--- src/rtl/prog_counter_core.sv ---
// Programmable event counter: prescaler, terminal value and four counting modes,
// configured through a small byte-wide register port.
module prog_counter_core #(
  parameter int WIDTH   = 8,
  parameter int PRESC_W = 8
) (
  input  logic             clk,
  input  logic             rst_n,
  input  logic             ena,
  input  logic             cfg_we,
  input  logic [1:0]       cfg_addr,
  input  logic [7:0]       cfg_wdata,
  output logic [7:0]       cfg_rdata,
  output logic [WIDTH-1:0] count,
  output logic             tc,
  output logic             running
);

  typedef enum logic [1:0] {
    MODE_UP      = 2'd0,
    MODE_DOWN    = 2'd1,
    MODE_PING    = 2'd2,
    MODE_ONESHOT = 2'd3
  } mode_e;

  typedef enum logic {
    DIR_UP   = 1'b0,
    DIR_DOWN = 1'b1
  } dir_e;

  localparam logic [WIDTH-1:0]   CNT_ONE  = WIDTH'(1);
  localparam logic [PRESC_W-1:0] PCNT_ONE = PRESC_W'(1);

  mode_e              mode_q, mode_d;
  dir_e               dir_q, dir_d;
  logic               run_q, run_d;
  logic [PRESC_W-1:0] presc_q, presc_d;
  logic [PRESC_W-1:0] pcnt_q, pcnt_d;
  logic [WIDTH-1:0]   limit_q, limit_d;
  logic [WIDTH-1:0]   count_q, count_d;
  logic               tc_q, tc_d;
  logic               tick;
  logic [15:0]        limit_ext;

  // Register readback; LIMIT is zero-extended so bits at or above WIDTH read 0.
  always_comb begin
    limit_ext = 16'(limit_q);
    cfg_rdata = '0;
    case (cfg_addr)
      2'd0:    cfg_rdata = {5'b0, run_q, mode_q};
      2'd1:    cfg_rdata = 8'(presc_q);
      2'd2:    cfg_rdata = limit_ext[7:0];
      default: cfg_rdata = limit_ext[15:8];
    endcase
  end

  always_comb begin
    mode_d  = mode_q;
    dir_d   = dir_q;
    run_d   = run_q;
    presc_d = presc_q;
    pcnt_d  = pcnt_q;
    limit_d = limit_q;
    count_d = count_q;
    tc_d    = 1'b0;

    tick = run_q && ena && (pcnt_q == presc_q);

    if (!run_q) begin
      pcnt_d = '0;
    end else if (ena) begin
      pcnt_d = tick ? '0 : pcnt_q + PCNT_ONE;
    end

    // Compares use >= / > so a LIMIT lowered below the count recovers on the next tick.
    if (tick) begin
      case (mode_q)
        MODE_UP: begin
          if (count_q >= limit_q) begin
            count_d = '0;
            tc_d    = 1'b1;
          end else begin
            count_d = count_q + CNT_ONE;
          end
        end
        MODE_DOWN: begin
          if (count_q == '0 || count_q > limit_q) begin
            count_d = limit_q;
            tc_d    = 1'b1;
          end else begin
            count_d = count_q - CNT_ONE;
          end
        end
        MODE_PING: begin
          if (dir_q == DIR_UP) begin
            if (count_q >= limit_q) begin
              dir_d   = DIR_DOWN;
              count_d = (limit_q == '0) ? '0 : limit_q - CNT_ONE;
              tc_d    = 1'b1;
            end else begin
              count_d = count_q + CNT_ONE;
            end
          end else begin
            if (count_q == '0) begin
              dir_d   = DIR_UP;
              count_d = (limit_q == '0) ? '0 : CNT_ONE;
              tc_d    = 1'b1;
            end else begin
              count_d = count_q - CNT_ONE;
            end
          end
        end
        default: begin
          if (count_q >= limit_q || count_q == limit_q - CNT_ONE) begin
            count_d = limit_q;
            tc_d    = 1'b1;
            run_d   = 1'b0;
          end else begin
            count_d = count_q + CNT_ONE;
          end
        end
      endcase
    end

    // Config writes are applied last so they override tick side effects (clr beats a tick).
    if (cfg_we) begin
      case (cfg_addr)
        2'd0: begin
          mode_d = mode_e'(cfg_wdata[1:0]);
          run_d  = cfg_wdata[2];
          dir_d  = DIR_UP;
          if (cfg_wdata[3]) begin
            count_d = (mode_e'(cfg_wdata[1:0]) == MODE_DOWN) ? limit_q : '0;
            pcnt_d  = '0;
            tc_d    = 1'b0;
          end
        end
        2'd1:    presc_d = cfg_wdata[PRESC_W-1:0];
        default: ;
      endcase
    end

    for (int i = 0; i < WIDTH; i++) begin
      if (cfg_we && cfg_addr == ((i < 8) ? 2'd2 : 2'd3)) begin
        limit_d[i] = cfg_wdata[i % 8];
      end
    end
  end

  always_ff @(posedge clk) begin
    if (!rst_n) begin
      mode_q  <= MODE_UP;
      dir_q   <= DIR_UP;
      run_q   <= 1'b0;
      presc_q <= '0;
      pcnt_q  <= '0;
      limit_q <= '1;
      count_q <= '0;
      tc_q    <= 1'b0;
    end else begin
      mode_q  <= mode_d;
      dir_q   <= dir_d;
      run_q   <= run_d;
      presc_q <= presc_d;
      pcnt_q  <= pcnt_d;
      limit_q <= limit_d;
      count_q <= count_d;
      tc_q    <= tc_d;
    end
  end

  assign count   = count_q;
  assign tc      = tc_q;
  assign running = run_q;

endmodule

--- config.mk ---
export PLATFORM = asap7
export DESIGN_NAME = prog_counter_core
export DESIGN_NICKNAME = d
export VERILOG_FILES = /design/src/rtl/prog_counter_core.sv
export SDC_FILE = /design/constraint.sdc
export NUM_CORES = 1
export LEC_CHECK = 0
export BUFFER_PORTS_ARGS = -buffer_cell BUFx3_ASAP7_75t_R
export CORE_ASPECT_RATIO = 1.25
export CORE_MARGIN = 1.2
export CORE_UTILIZATION = 55
export CORNER = BC
export DETAILED_ROUTE_END_ITERATION = 10
export HOLD_SLACK_MARGIN = 15.0
export PLACE_DENSITY = 0.79
export SLEW_MARGIN = 40
export SYNTH_ARGS = -nofsm -noshare
export SYNTH_HDL_FRONTEND = slang
export SYNTH_SLANG_ARGS = --single-unit
--- constraint.sdc ---
# times in ps, capacitances in fF
create_clock -name clk -period 260 [get_ports clk]
set_input_delay 13 -clock clk [delete_from_list [all_inputs] [get_ports clk]]
set_output_delay 13 -clock clk [all_outputs]
set_load 2 [all_outputs]
# After elaboration in Yosys (flattened, before gate mapping)
# Index checks and enable logic that the tools add are counted.
# W data, S select, Z words.
# op_classes
eq_ne,7
n_lt_le_gt_ge,2
n_div,0
reduce_logical,12
muxes,42
n_shift,0
n_bitwise,0
multipliers,0
addsub,4
# ops
operator,count
$mux W8,18
$pmux W8 S3,2
$mux W1,21
$add A8 B1 Y8 const B,2
$eq A8 B8 Y1,2
$logic_not A8 Y1,2
$sub A8 B1 Y8 const B,2
$ge A8 B8 Y1,1
$gt A8 B8 Y1,1
$eq A2 B1 Y1 const B,3
$eq A2 B2 Y1 const B,2
$logic_not A2 Y1,2
$reduce_and A2 Y1,2
$logic_and A1 B1 Y1,3
$pmux W1 S3,1
$reduce_or A3 Y1,1
$logic_or A1 B1 Y1,2
# totals
romBits,0
n_memories,0
output_inout_bits,18
ff_bits,37
ram_bits,0
latch_bits,0
wordCells,75

# Longest topological paths before layout
# Gate-level depths: netlist of run 1.
# logic_depth
depth_word,9
mapped_depth,11
mapped_depth_nobuf,8

# Worst setup path before layout of run 1
# Ideal clock, no wire load.
# synth_timing
path_type,register -> register
startpoint,reg pcnt_q[5]
endpoint,reg count_q[1] (netlist: count[1])
setup_slack_ps,-5.0
t_arrival_ps,249.6
path_stages_with_launch,10
period_less_slack_ps,265.0
required_ps,244.6
setup_time_ps,15.4
path_cell_list,DFFHQNx1 -> XOR2x2 -> AO221x1 -> OR5x1 -> OR5x1 -> BUFx2 -> INVx2 -> AND3x1 -> AND4x1 -> AO221x1
# synth_via
elab_chain_len,6
# synth_rtl
item,line_no,source
start: declaration,38,"logic [PRESC_W-1:0] pcnt_q, pcnt_d;"
start signal: assignment,165,pcnt_q <= pcnt_d;
$eq A8 B8 Y1 *,67,tick = run_q && ena && (pcnt_q == presc_q);
$logic_and A1 B1 Y1 *,67,
$mux W8 *,76,if (tick) begin
$mux W8,132,if (cfg_wdata[3]) begin
$mux W8,127,case (cfg_addr)
$mux W8 *,126,if (cfg_we) begin
end signal: assignment,167,count_q <= count_d;
end: declaration,40,"logic [WIDTH-1:0] count_q, count_d;"
# Every way passes the cells marked *; elsewhere a longest branch is shown, timed or not.
# A chain may end at the register's enable or synchronous reset.

# Worst setup path after layout of run 1
# layout_timing
startpoint,reg count_q[3] (netlist: count[3])
endpoint,reg count_q[7] (netlist: count[7])
# layout_via
elab_chain_len,8
# layout_rtl
item,line_no,source
$add A8 B1 Y8 (tied with other cells),"83, 101, 119",
$mux W8 (tied with other cells),96,if (count_q >= limit_q) begin
$mux W8 (on tied branches),"95, 114, 87",
$pmux W8 S3 *,77,case (mode_q)
$mux W8 *,76,
$mux W8,132,
$mux W8,127,
$mux W8 *,126,
# Marks and branches as above.

==> metrics.txt, run 1 <==
run status=finished, final reports clean; final WL=about 1400 µm; Critical Path AT=around 290 ps; Tcrit/Tclk final=99.0%; CTS tree=done; DP HPWL=1110 µm; min Tclk post-route=257 ps; Synth Register Bits=37; Synth Instances=470; Synth Flop Type=DFFHQNx1; GP Congestion=between 0.7 and 0.8; Synth area leader=DFFHQNx1; 1st-pass router iterations=4; routed wl M4=159 µm; Crit. End Element=register; Max VDD drop=between 5 and 6 mV; asr flop ratio synth=0%; RSZ-0062 raised after global routing=no; worst slack, placed=-1.90 ps; DRT iter0 DRCs=145; Via density=about 7.6; fin nets=570; Hold Vio Cnt, Final=0; GRT overflow=0; core box area=96.2 µm²; final worst slack=2.71 ps; CP delay by family, top=simple AND/OR/NAND/NOR gates; Seq/Total Area, Yosys=19.5%; Mapped Area=around 55 µm²; top cell type's share of synthesized area=19.5%; final number of max-transition violations=0; Rel. slew slack=68.4%; max cap viols=0; Worst Max-Slew Pin Slew=between 100 and 150 ps; PwrDens=8780 mW/mm²; Inst Count DP=594; CTS buffer count=5; # port buffers=31; WL/cell=2.26 µm; post-route ant nets=0; clock net sink count=37; vias in the first global route=approximately 4,400; I/O pin cnt=32; Fmax achieved=3890 MHz; CP peak stage delay=53 ps; leakage power total=0.0495 µW; DR DRC count=0; Worst setup SP type=register; Initial Util=a little under three fifths; maximum fanout along the worst path=4; gr usage total=~12%; CTS Buffer Depth=2; # rows=40; CTS H-tree lvls=2; M2 wire length=447 µm; clock latency on the worst-skew pair=45 ps; worst hold path type=primary input to register; Clock Skew=just under 4 ps; crit path kind=register to register; synth unique cells=42; M3 WL=779 µm; Critical path buffers and inverters=1; most frequent CP cell=AO221x1; die width=11.4 µm; main area contributors after synthesis=DFFHQNx1, OA211x2, NAND2x1, AO21x1, XNOR2x2; clock transition at the registers of the reported paths=21 ps; Layout area overhead=19.3%; syn_nets=484; die height=between 10 and 15 µm; via count=4,835; commonest non-fill, non-tap cells in the layout=BUFx3, NAND2x1, AO21x1, OA211x2, DFFHQNx1; first-pass GRT wire length=~2200 µm; CP required=295 ps; fraction of layout cells with a size suffix above 1=47.0%; Slowest cell on crit path=DFFHQNx2; most common cell after layout, fill and taps aside=BUFx3; sequence of cells on the critical path=BUFx6f, OR4x1, OR3x2, NOR2x1, XNOR2x2, AND4x1, AO31x2, AO221x1, AO221x1; yosys warns=1; setup violators final=0; fin cells=637; Root Buffer Master=BUFx4; # diodes=0; die area=155 µm²; largest net degree at the start of global routing=26; Avg Inst Size Synth=approximately 0.12 µm²
[logic make-up (layout without fill, tap and decap cells)]
kind of cell,count (synthesis),in the layout,share of synthesized area (%)
fa+ha+maj,1,1,0.237
compound gates,150,150,32.4
simple gates,178,178,30.1
xor+xnor,31,31,9.02
buf+inv,73,160,8.81
flops,37,37,19.5
[metal layers]
layer	vias to the layer above	GRT usage, %	share of wire [%]
M1	1854	-	-
M2	2528	23.5	31
M3	399	26.4	54
M4	52	2.44	11
M5	2	2.96	3.7
M6	0	0	0
M7	-	0	0
[layout make-up]
class,instances,area [µm²]
clock buffer,6,0.744
multi-input combinational,360,39.7
timing repair buffer,117,10.3
inverter,35,1.60
clock inverter,2,0.394
fill,473,30.3
sequential,37,10.8
tap,80,2.33
[synthesized netlist by cell type (all sizes together), types with 2 or more instances]
master	instances
AO32	5
AO22	4
OA211	36
AO31	2
OR5	2
AND2	26
NOR3	3
INV	35
AO21	41
OR3	13
AND4	14
OR2	8
AOI21	8
XOR2	14
OA21	14
AND3	24
DFFHQN	37
BUF	38
AND5	3
AOI211	3
NAND2	45
OR4	10
NOR2	29
OA31	3
OAI22	8
XNOR2	17
AOI221	3
AO221	7
OAI21	12
[timing repair]
item / 4_1_cts / 5_1_grt
hold endpoints to repair: 24 / 1
hold buffers: 30 / 1
setup buffers: 0 / 4
resized for setup: 1 / 5
pin swaps: 0 / 1
endpoints found under the setup margin: 1 / 7
[path summary, 6_finish.rpt]
path / start / end / slack [ps] / cells past startpoint
max reg2reg: count[3]$_SDFF_PN0_ / count[7]$_SDFF_PN0_ / 3 / 9
min: cfg_wdata[2] / presc_q[2]$_SDFFE_PN0P_ / 16 / 4
min reg2reg: pcnt_q[3]$_SDFF_PN0_ / pcnt_q[3]$_SDFF_PN0_ / 51 / 2
max: count[3]$_SDFF_PN0_ / count[7]$_SDFF_PN0_ / 3 / 9
[tightest hold or removal path, cell delays in order]
cell and delay, ps:
BUFx2 11, BUFx3 11, BUFx2 15, OA211x2 22
[power by group]
group | internal [µW] | switching (µW) | total (µW) | leakage (µW)
registers | 222 | 8.94 | 231 | 0.00591
logic | 93.9 | 88.8 | 183 | 0.0429
clock network | 77.9 | 87.7 | 166 | 0.000752
total | 394 | 185 | 579 | 0.0495
[sequential cells by signal (all words and copies together) (netlist names)]
signal and cells:
pcnt_q 8, count 8, tc 1, presc_q 8, mode_q 2, running 1
dir_q 1, limit_q 8
[metrics by stage]
step	TNS [ps]	utilization, %	hold WS [ps]	total power, µW	area, µm²
floorplan	0	-	24.0	374	55.3
global placement	0	64.5	36.1	407	62.0
detailed placement	-3.32	64.5	36.2	409	62.0
CTS	0	67.9	15.4	577	65.4
global route	0	68.5	15.8	591	66.0
finish	0	68.5	15.7	579	66.0
No activity file was read; power rests on OpenSTA's default activity.
==> run 2: changes to the inputs <==
Settings changed: SETUP_SLACK_MARGIN set to 50.0.
==> metrics.txt, run 2 (synthesis results as in run 1) <==
run status=finished, final reports clean (unchanged); core box area=96.2 µm² (unchanged); DRT iter0 DRCs=125 (was 145); # fillers=476 (was 473); fin nets=587 (was 570); final worst slack=10.2 ps (was 2.71 ps); Slowest cell on crit path=DFFHQNx2 (unchanged); worst hold path type=primary input to register (unchanged); # diodes=0 (unchanged); CTS tree=done (unchanged); final WL=1510 µm (was 1440 µm); die width=11.4 µm (unchanged); final hold slack=15.4 ps (was 15.7 ps); CTS H-tree lvls=2 (unchanged); via count=5,144 (was 4,835); hold path startpoint=cfg_wdata[5] (was cfg_wdata[2]); Worst setup SP type=register (unchanged); Max VDD drop=3.10 mV (was 5.18 mV); 1st-pass router iterations=4 (unchanged); Endpoint, Worst Hold=limit_q[5]$_SDFFE_PN1P_ (was presc_q[2]$_SDFFE_PN0P_); GP Congestion=0.672 (was 0.731); Critical Path AT=292 ps (was 293 ps); # port buffers=31 (unchanged); DR DRC count=0 (unchanged); Crit. End Element=register (unchanged); worst slack, placed=-2.90 ps (was -1.90 ps); crit path kind=register to register (unchanged); Root Buffer Master=BUFx4 (unchanged); most common cell after layout, fill and taps aside=BUFx3 (unchanged); DP HPWL=1110 µm (about the same); reg-to-reg endpoint=count[0]$_SDFF_PN0_ (was count[7]$_SDFF_PN0_); Rel. slew slack=68.0% (was 68.4%); r2r worst-path depth=8 (was 9); PwrDens=8280 mW/mm² (was 8780 mW/mm²); RSZ-0062 raised after global routing=yes (was no); Clock Skew=2.55 ps (was 3.89 ps); setup violators final=0 (unchanged); M2 wire length=435 µm (was 447 µm); routed wl M4=184 µm (was 159 µm); Fmax achieved=4000 MHz (was 3890 MHz); gr usage total=11.9% (was 11.5%); post-route ant nets=0 (unchanged); CTS Buffer Depth=2 (unchanged); flop2flop setup slack=10 ps (was 3 ps); fraction of layout cells with a size suffix above 1=51.0% (was 47.0%); clock latency on the worst-skew pair=43 ps (was 45 ps); CP peak stage delay=50 ps (was 53 ps); Worst Max-Slew Pin Slew=102 ps (was 101 ps); # rows=40 (unchanged); die height=13.6 µm (unchanged); max cap viols=0 (unchanged); setup TNS=0 ps (unchanged); Final Power=561 µW (was 579 µW); reg2reg start=limit_q[3]$_SDFFE_PN1P_ (was count[3]$_SDFF_PN0_); Via density=7.87 (was 7.59); M3 WL=807 µm (was 779 µm); first-pass GRT wire length=2330 µm (was 2240 µm); post-layout util=70.4% (was 68.5%); Hold Vio Cnt, Final=0 (unchanged); min Tclk post-route=250 ps (was 257 ps); sequence of cells on the critical path=AND4x2, XNOR2x2, OA21x2, OA21x2, OR4x2, AO21x1, OA211x2, AO21x1 (was BUFx6f, OR4x1, OR3x2, NOR2x1, XNOR2x2, AND4x1, AO31x2, AO221x1, AO221x1); WL/cell=2.31 µm (was 2.26 µm); maximum fanout along the worst path=8 (was 4); leakage power total=0.0526 µW (was 0.0495 µW); Layout area overhead=22.5% (was 19.3%); Initial Util=57.5% (unchanged); I/O pin cnt=32 (unchanged); clock transition at the registers of the reported paths=19 ps (was 21 ps); clock net sink count=37 (unchanged); final number of max-transition violations=0 (unchanged); vias in the first global route=4,667 (was 4,375); commonest non-fill, non-tap cells in the layout=BUFx3, NAND2x1, AO21x1, OA211x2 (was BUFx3, NAND2x1, AO21x1, OA211x2, DFFHQNx1); Tcrit/Tclk final=96.1% (was 99.0%); GRT overflow=0 (unchanged); CP required=302 ps (was 295 ps); die area=155 µm² (unchanged); CTS buffer count=5 (unchanged); largest net degree at the start of global routing=26 (unchanged); Worst Hold Depth=6 (was 4)
==> run 2: area by class of cell <==
class                   instances  area [µm²]  share of cell area, %
clock buffers                   6       0.583                  0.861
clock inverters                 2       0.175                  0.258
inverters                      35        1.69                   2.50
multi-input cells             361        40.3                   59.5
flip-flops and latches         37        10.9                   16.1
well taps                      80        2.33                   3.44
repair buffers                133        11.8                   17.4
==> run 2: how the worst max path moves through the flow <==
stage / end / start / depth (start not counted) / slack (ps)
global placement: count[6]$_SDFF_PN0_ / limit_q[2]$_SDFFE_PN1P_ / 8 / -0.9
finish: count[0]$_SDFF_PN0_ / limit_q[3]$_SDFFE_PN1P_ / 8 / 10
CTS: count[0]$_SDFF_PN0_ / limit_q[3]$_SDFFE_PN1P_ / 8 / 12
global route: count[6]$_SDFF_PN0_ / count[7]$_SDFF_PN0_ / 10 / 5
floorplan: count[1]$_SDFF_PN0_ / limit_q[5]$_SDFFE_PN1P_ / 9 / 3
detailed placement: count[6]$_SDFF_PN0_ / limit_q[2]$_SDFFE_PN1P_ / 8 / -3
==> run 2: through the flow <==
stage	std cells	area (µm²)
after floorplan	470	55.9
after global placement	591	61.8
after detailed placement	591	61.8
after CTS	649	67.1
after global routing	654	67.8
final	654	67.8
==> run 2: power by group <==
part | switching, µW | internal (µW)
logic | 92.3 | 98.0
clock network | 83.8 | 56.4
registers | 7.82 | 223
total | 184 | 377
==> run 2: worst max-delay path: cells and delay by family (launching register included) <==
kind            cells  cell delay [ps]
flops               1               50
compound gates      5               96
simple gates        2               73
xor+xnor            1               27
==> run 2: layer usage <==
metal / up-vias / GRT usage, % / part of all wire [%]
M2: 2708 / 22.8 / 29
M3: 470 / 27.3 / 53
M6: 0 / 0 / 0
M4: 77 / 2.71 / 12
M7: - / 0 / 0
M1: 1889 / - / -
M5: 0 / 4.47 / 5.7
==> run 2: what timing repair did <==
action,4_1_cts,5_1_grt
hold endpoints to repair,24,0
setup buffers,21,4
cloned,0,1
pin swaps,19,13
hold buffers,29,0
resized for setup,16,8
setup endpoints to repair,13,14
==> run 3: changes to the inputs <==
Settings changed: ABC_AREA set to 1.
==> metrics.txt, run 3 <==
CTS Buffer Depth=2 (unchanged); DRT iter0 DRCs=72 (was 125); leakage power total=0.0493 µW (was 0.0526 µW); Crit. End Element=register (unchanged); CP peak stage delay=51 ps (was 50 ps); PwrDens=8670 mW/mm² (was 8280 mW/mm²); RSZ-0062 raised after global routing=yes (unchanged); reg2reg start=limit_q[0]$_SDFFE_PN1P_ (was limit_q[3]$_SDFFE_PN1P_); CP required=294 ps (was 302 ps); most common cell after layout, fill and taps aside=BUFx3 (unchanged); asr flop ratio synth=0% (unchanged); syn_nets=498 (was 484); # port buffers=31 (unchanged); dpl cell area=63.0 µm² (was 61.8 µm²); compound-gate portion of the synthesized area=26.2% (was 32.4%); Design Area, Final=69.2 µm² (was 67.8 µm²); crit path kind=register to register (unchanged); vias in the first global route=4,351 (was 4,667); largest net degree at the start of global routing=17 (was 26); CTS H-tree lvls=2 (unchanged); Synth Instances=484 (was 470); DP HPWL=1050 µm (was 1110 µm); gr usage total=10.6% (was 11.9%); Critical Path AT=286 ps (was 292 ps); via count=4,604 (was 5,144); Avg Inst Size Synth=0.116 µm² (was 0.118 µm²); first-pass GRT wire length=2170 µm (was 2330 µm); clock transition at the registers of the reported paths=17 ps (was 19 ps); Simple-Gate Fraction of Synth Area=32.5% (was 30.1%); Worst setup SP type=register (unchanged); Synth Flop Type=DFFHQNx1 (unchanged); sequence of cells on the critical path=BUFx3, XOR2x2, XOR2x2, NAND3x1, NOR2x1, NAND2x1, OAI21x1, BUFx6f, AND2x4, NOR2x1, OAI21x1, NAND2x2 (was AND4x2, XNOR2x2, OA21x2, OA21x2, OR4x2, AO21x1, OA211x2, AO21x1); Max VDD drop=3.39 mV (was 3.10 mV); I/O pin cnt=32 (unchanged); Synth top cells by count=NAND2x1, INVx1, NOR2x1 (was NAND2x1, AO21x1, DFFHQNx1); Seq/Total Area, Yosys=19.2% (was 19.5%); most numerous cell in the Yosys netlist=NAND2x1 (unchanged); post-layout util=69.7% (was 70.4%); fraction of layout cells with a size suffix above 1=40.0% (was 51.0%); Hold Vio Cnt, Final=0 (unchanged); Synth area leader=DFFHQNx1 (unchanged); hold path startpoint=cfg_wdata[4] (was cfg_wdata[5]); post-route ant nets=0 (unchanged); DR DRC count=0 (unchanged); max cap viols=0 (unchanged); synth unique cells=32 (was 42); post-synthesis xor/xnor area fraction=13.7% (was 9.02%); Worst Max-Slew Pin Slew=102 ps (about the same); final WL=1380 µm (was 1510 µm); run status=finished, final reports clean (unchanged); setup violators final=0 (unchanged); Tcrit/Tclk final=96.9% (was 96.1%); Layout area overhead=23.0% (was 22.5%); Clock Skew=2.29 ps (was 2.55 ps); GRT overflow=0 (unchanged); Via density=6.80 (was 7.87); Initial Util=56.7% (was 57.5%); largest family of logic cells by synthesized area=simple AND/OR/NAND/NOR gates (was compound AO/OA/AOI/OAI gates); die width=11.4 µm (about the same); # rows=41 (was 40); commonest non-fill, non-tap cells in the layout=BUFx3, NAND2x1, INVx1, NOR2x1 (was BUFx3, NAND2x1, AO21x1, OA211x2); core box area=99.2 µm² (was 96.2 µm²); die area=157 µm² (was 155 µm²); clock net sink count=37 (unchanged); CTS buffer count=5 (unchanged); top cell type's share of synthesized area=19.2% (was 19.5%); min Tclk post-route=252 ps (was 250 ps); Critical path origin=limit_q[0]$_SDFFE_PN1P_ (was limit_q[3]$_SDFFE_PN1P_); Root Buffer Master=BUFx4 (unchanged); Fmax achieved=3970 MHz (was 4000 MHz); clock latency on the worst-skew pair=42 ps (was 43 ps); # diodes=0 (unchanged); 1st-pass router iterations=4 (unchanged); fin nets=608 (was 587); Rel. slew slack=68.2% (was 68.0%); Mapped Area=56.2 µm² (was 55.3 µm²); Slowest cell on crit path=DFFHQNx1 (was DFFHQNx2); final hold slack=19.1 ps (was 15.4 ps); final number of max-transition violations=0 (unchanged); CTS tree=done (unchanged); yosys warns=1 (unchanged); die height=13.7 µm (was 13.6 µm); post-synthesis adder-cell area fraction=0% (was 0.237%); main area contributors after synthesis=DFFHQNx1, NAND2x1, AOI21x1, XOR2x2, NOR2x1 (was DFFHQNx1, OA211x2, NAND2x1, AO21x1, XNOR2x2); routed wl M4=136 µm (was 184 µm); setup TNS=0 ps (unchanged); maximum fanout along the worst path=6 (was 8); worst hold path type=primary input to register (unchanged); M2 wire length=441 µm (was 435 µm); GP Congestion=0.657 (was 0.672); Synth Register Bits=37 (unchanged); WL/cell=2.04 µm (was 2.31 µm); M3 WL=757 µm (was 807 µm)
run 3: changes by cell type after synthesis, moves of 10 or more:
cell | before | now
AOI21x1 | 8 | 42
OA211x2 | 36 | 8
INVx1 | 30 | 55
NAND2x1 | 45 | 70
BUFx2 | 24 | 6
NOR2x1 | 29 | 45
OAI21x1 | 12 | 28
XOR2x2 | 13 | 28
AND4x1 | 14 | 1
OR3x1 | 13 | 0
NAND3x1 | 1 | 12
AND2x2 | 26 | 16
run 3: per-layer routing:
metal,share of wire [%],global-route usage [%],up-vias
M6,0,0,0
M2,32,20.6,2441
M3,55,24.8,326
M5,3.2,3.01,0
M4,9.9,2.28,52
M1,-,-,1785
M7,0,0,-
run 3: area by class of cell:
type / count / area [µm²]
Multi-Input combinational cell: 367 / 41.4
Fill cell: 502 / 30.1
Timing Repair Buffer: 124 / 11.0
Sequential cell: 37 / 10.9
Inverter: 59 / 2.70
Tap cell: 82 / 2.39
Clock buffer: 8 / 0.773
run 3: worst max-delay path, delay by kind of cell, from the launching register on:
kind,cells,cell delay (ps)
buffers and inverters,2,44
flip-flops,1,51
XOR/XNOR,2,48
AO/OA/AOI/OAI,2,26
AND/OR/NAND/NOR,6,70
run 3: kinds of logic (layout without fill, tap and decap cells):
kind of cell           after synthesis  in the layout
flip-flops                          37             37
AND/OR/NAND/NOR                    183            183
XOR/XNOR                            48             48
AO/OA/AOI/OAI                      136            136
buffers and inverters               80            191
run 3: through the flow:
| step | total power (µW) | worst slack (ps) | std cells |
|---|---|---|---|
| 2_1_floorplan | 400 | 11.7 | 484 |
| 3_3_place_gp | 441 | 7.22 | 614 |
| 3_5_place_dp | 443 | 4.53 | 614 |
| 4_1_cts | 596 | 15.1 | 672 |
| 5_1_grt | 613 | 3.39 | 677 |
| 6_report | 599 | 8.08 | 677 |
run 3: where the power goes:
group          switching [µW]  leakage, µW  internal, µW
clock network            73.7     0.000554          65.2
logic                     117       0.0428           109
registers                10.0      0.00596           225
run 3: worst paths after layout:
path	endpoint	slack (ps)	cells after the start
setup / recovery	count[4]$_SDFF_PN0_	8	12
hold / removal	limit_q[4]$_SDFFE_PN1P_	19	5
setup reg to reg	count[4]$_SDFF_PN0_	8	12
hold reg to reg	dir_q$_SDFF_PN0_	60	2
run 3: what timing repair did:
item / 4_1_cts / 5_1_grt
setup endpoints to repair: 10 / 12
hold buffers: 31 / 0
gates cloned: 2 / 0
endpoints found under the hold margin: 31 / 0
pin swaps: 20 / 18
setup buffers: 17 / 5
gates resized for setup: 13 / 3
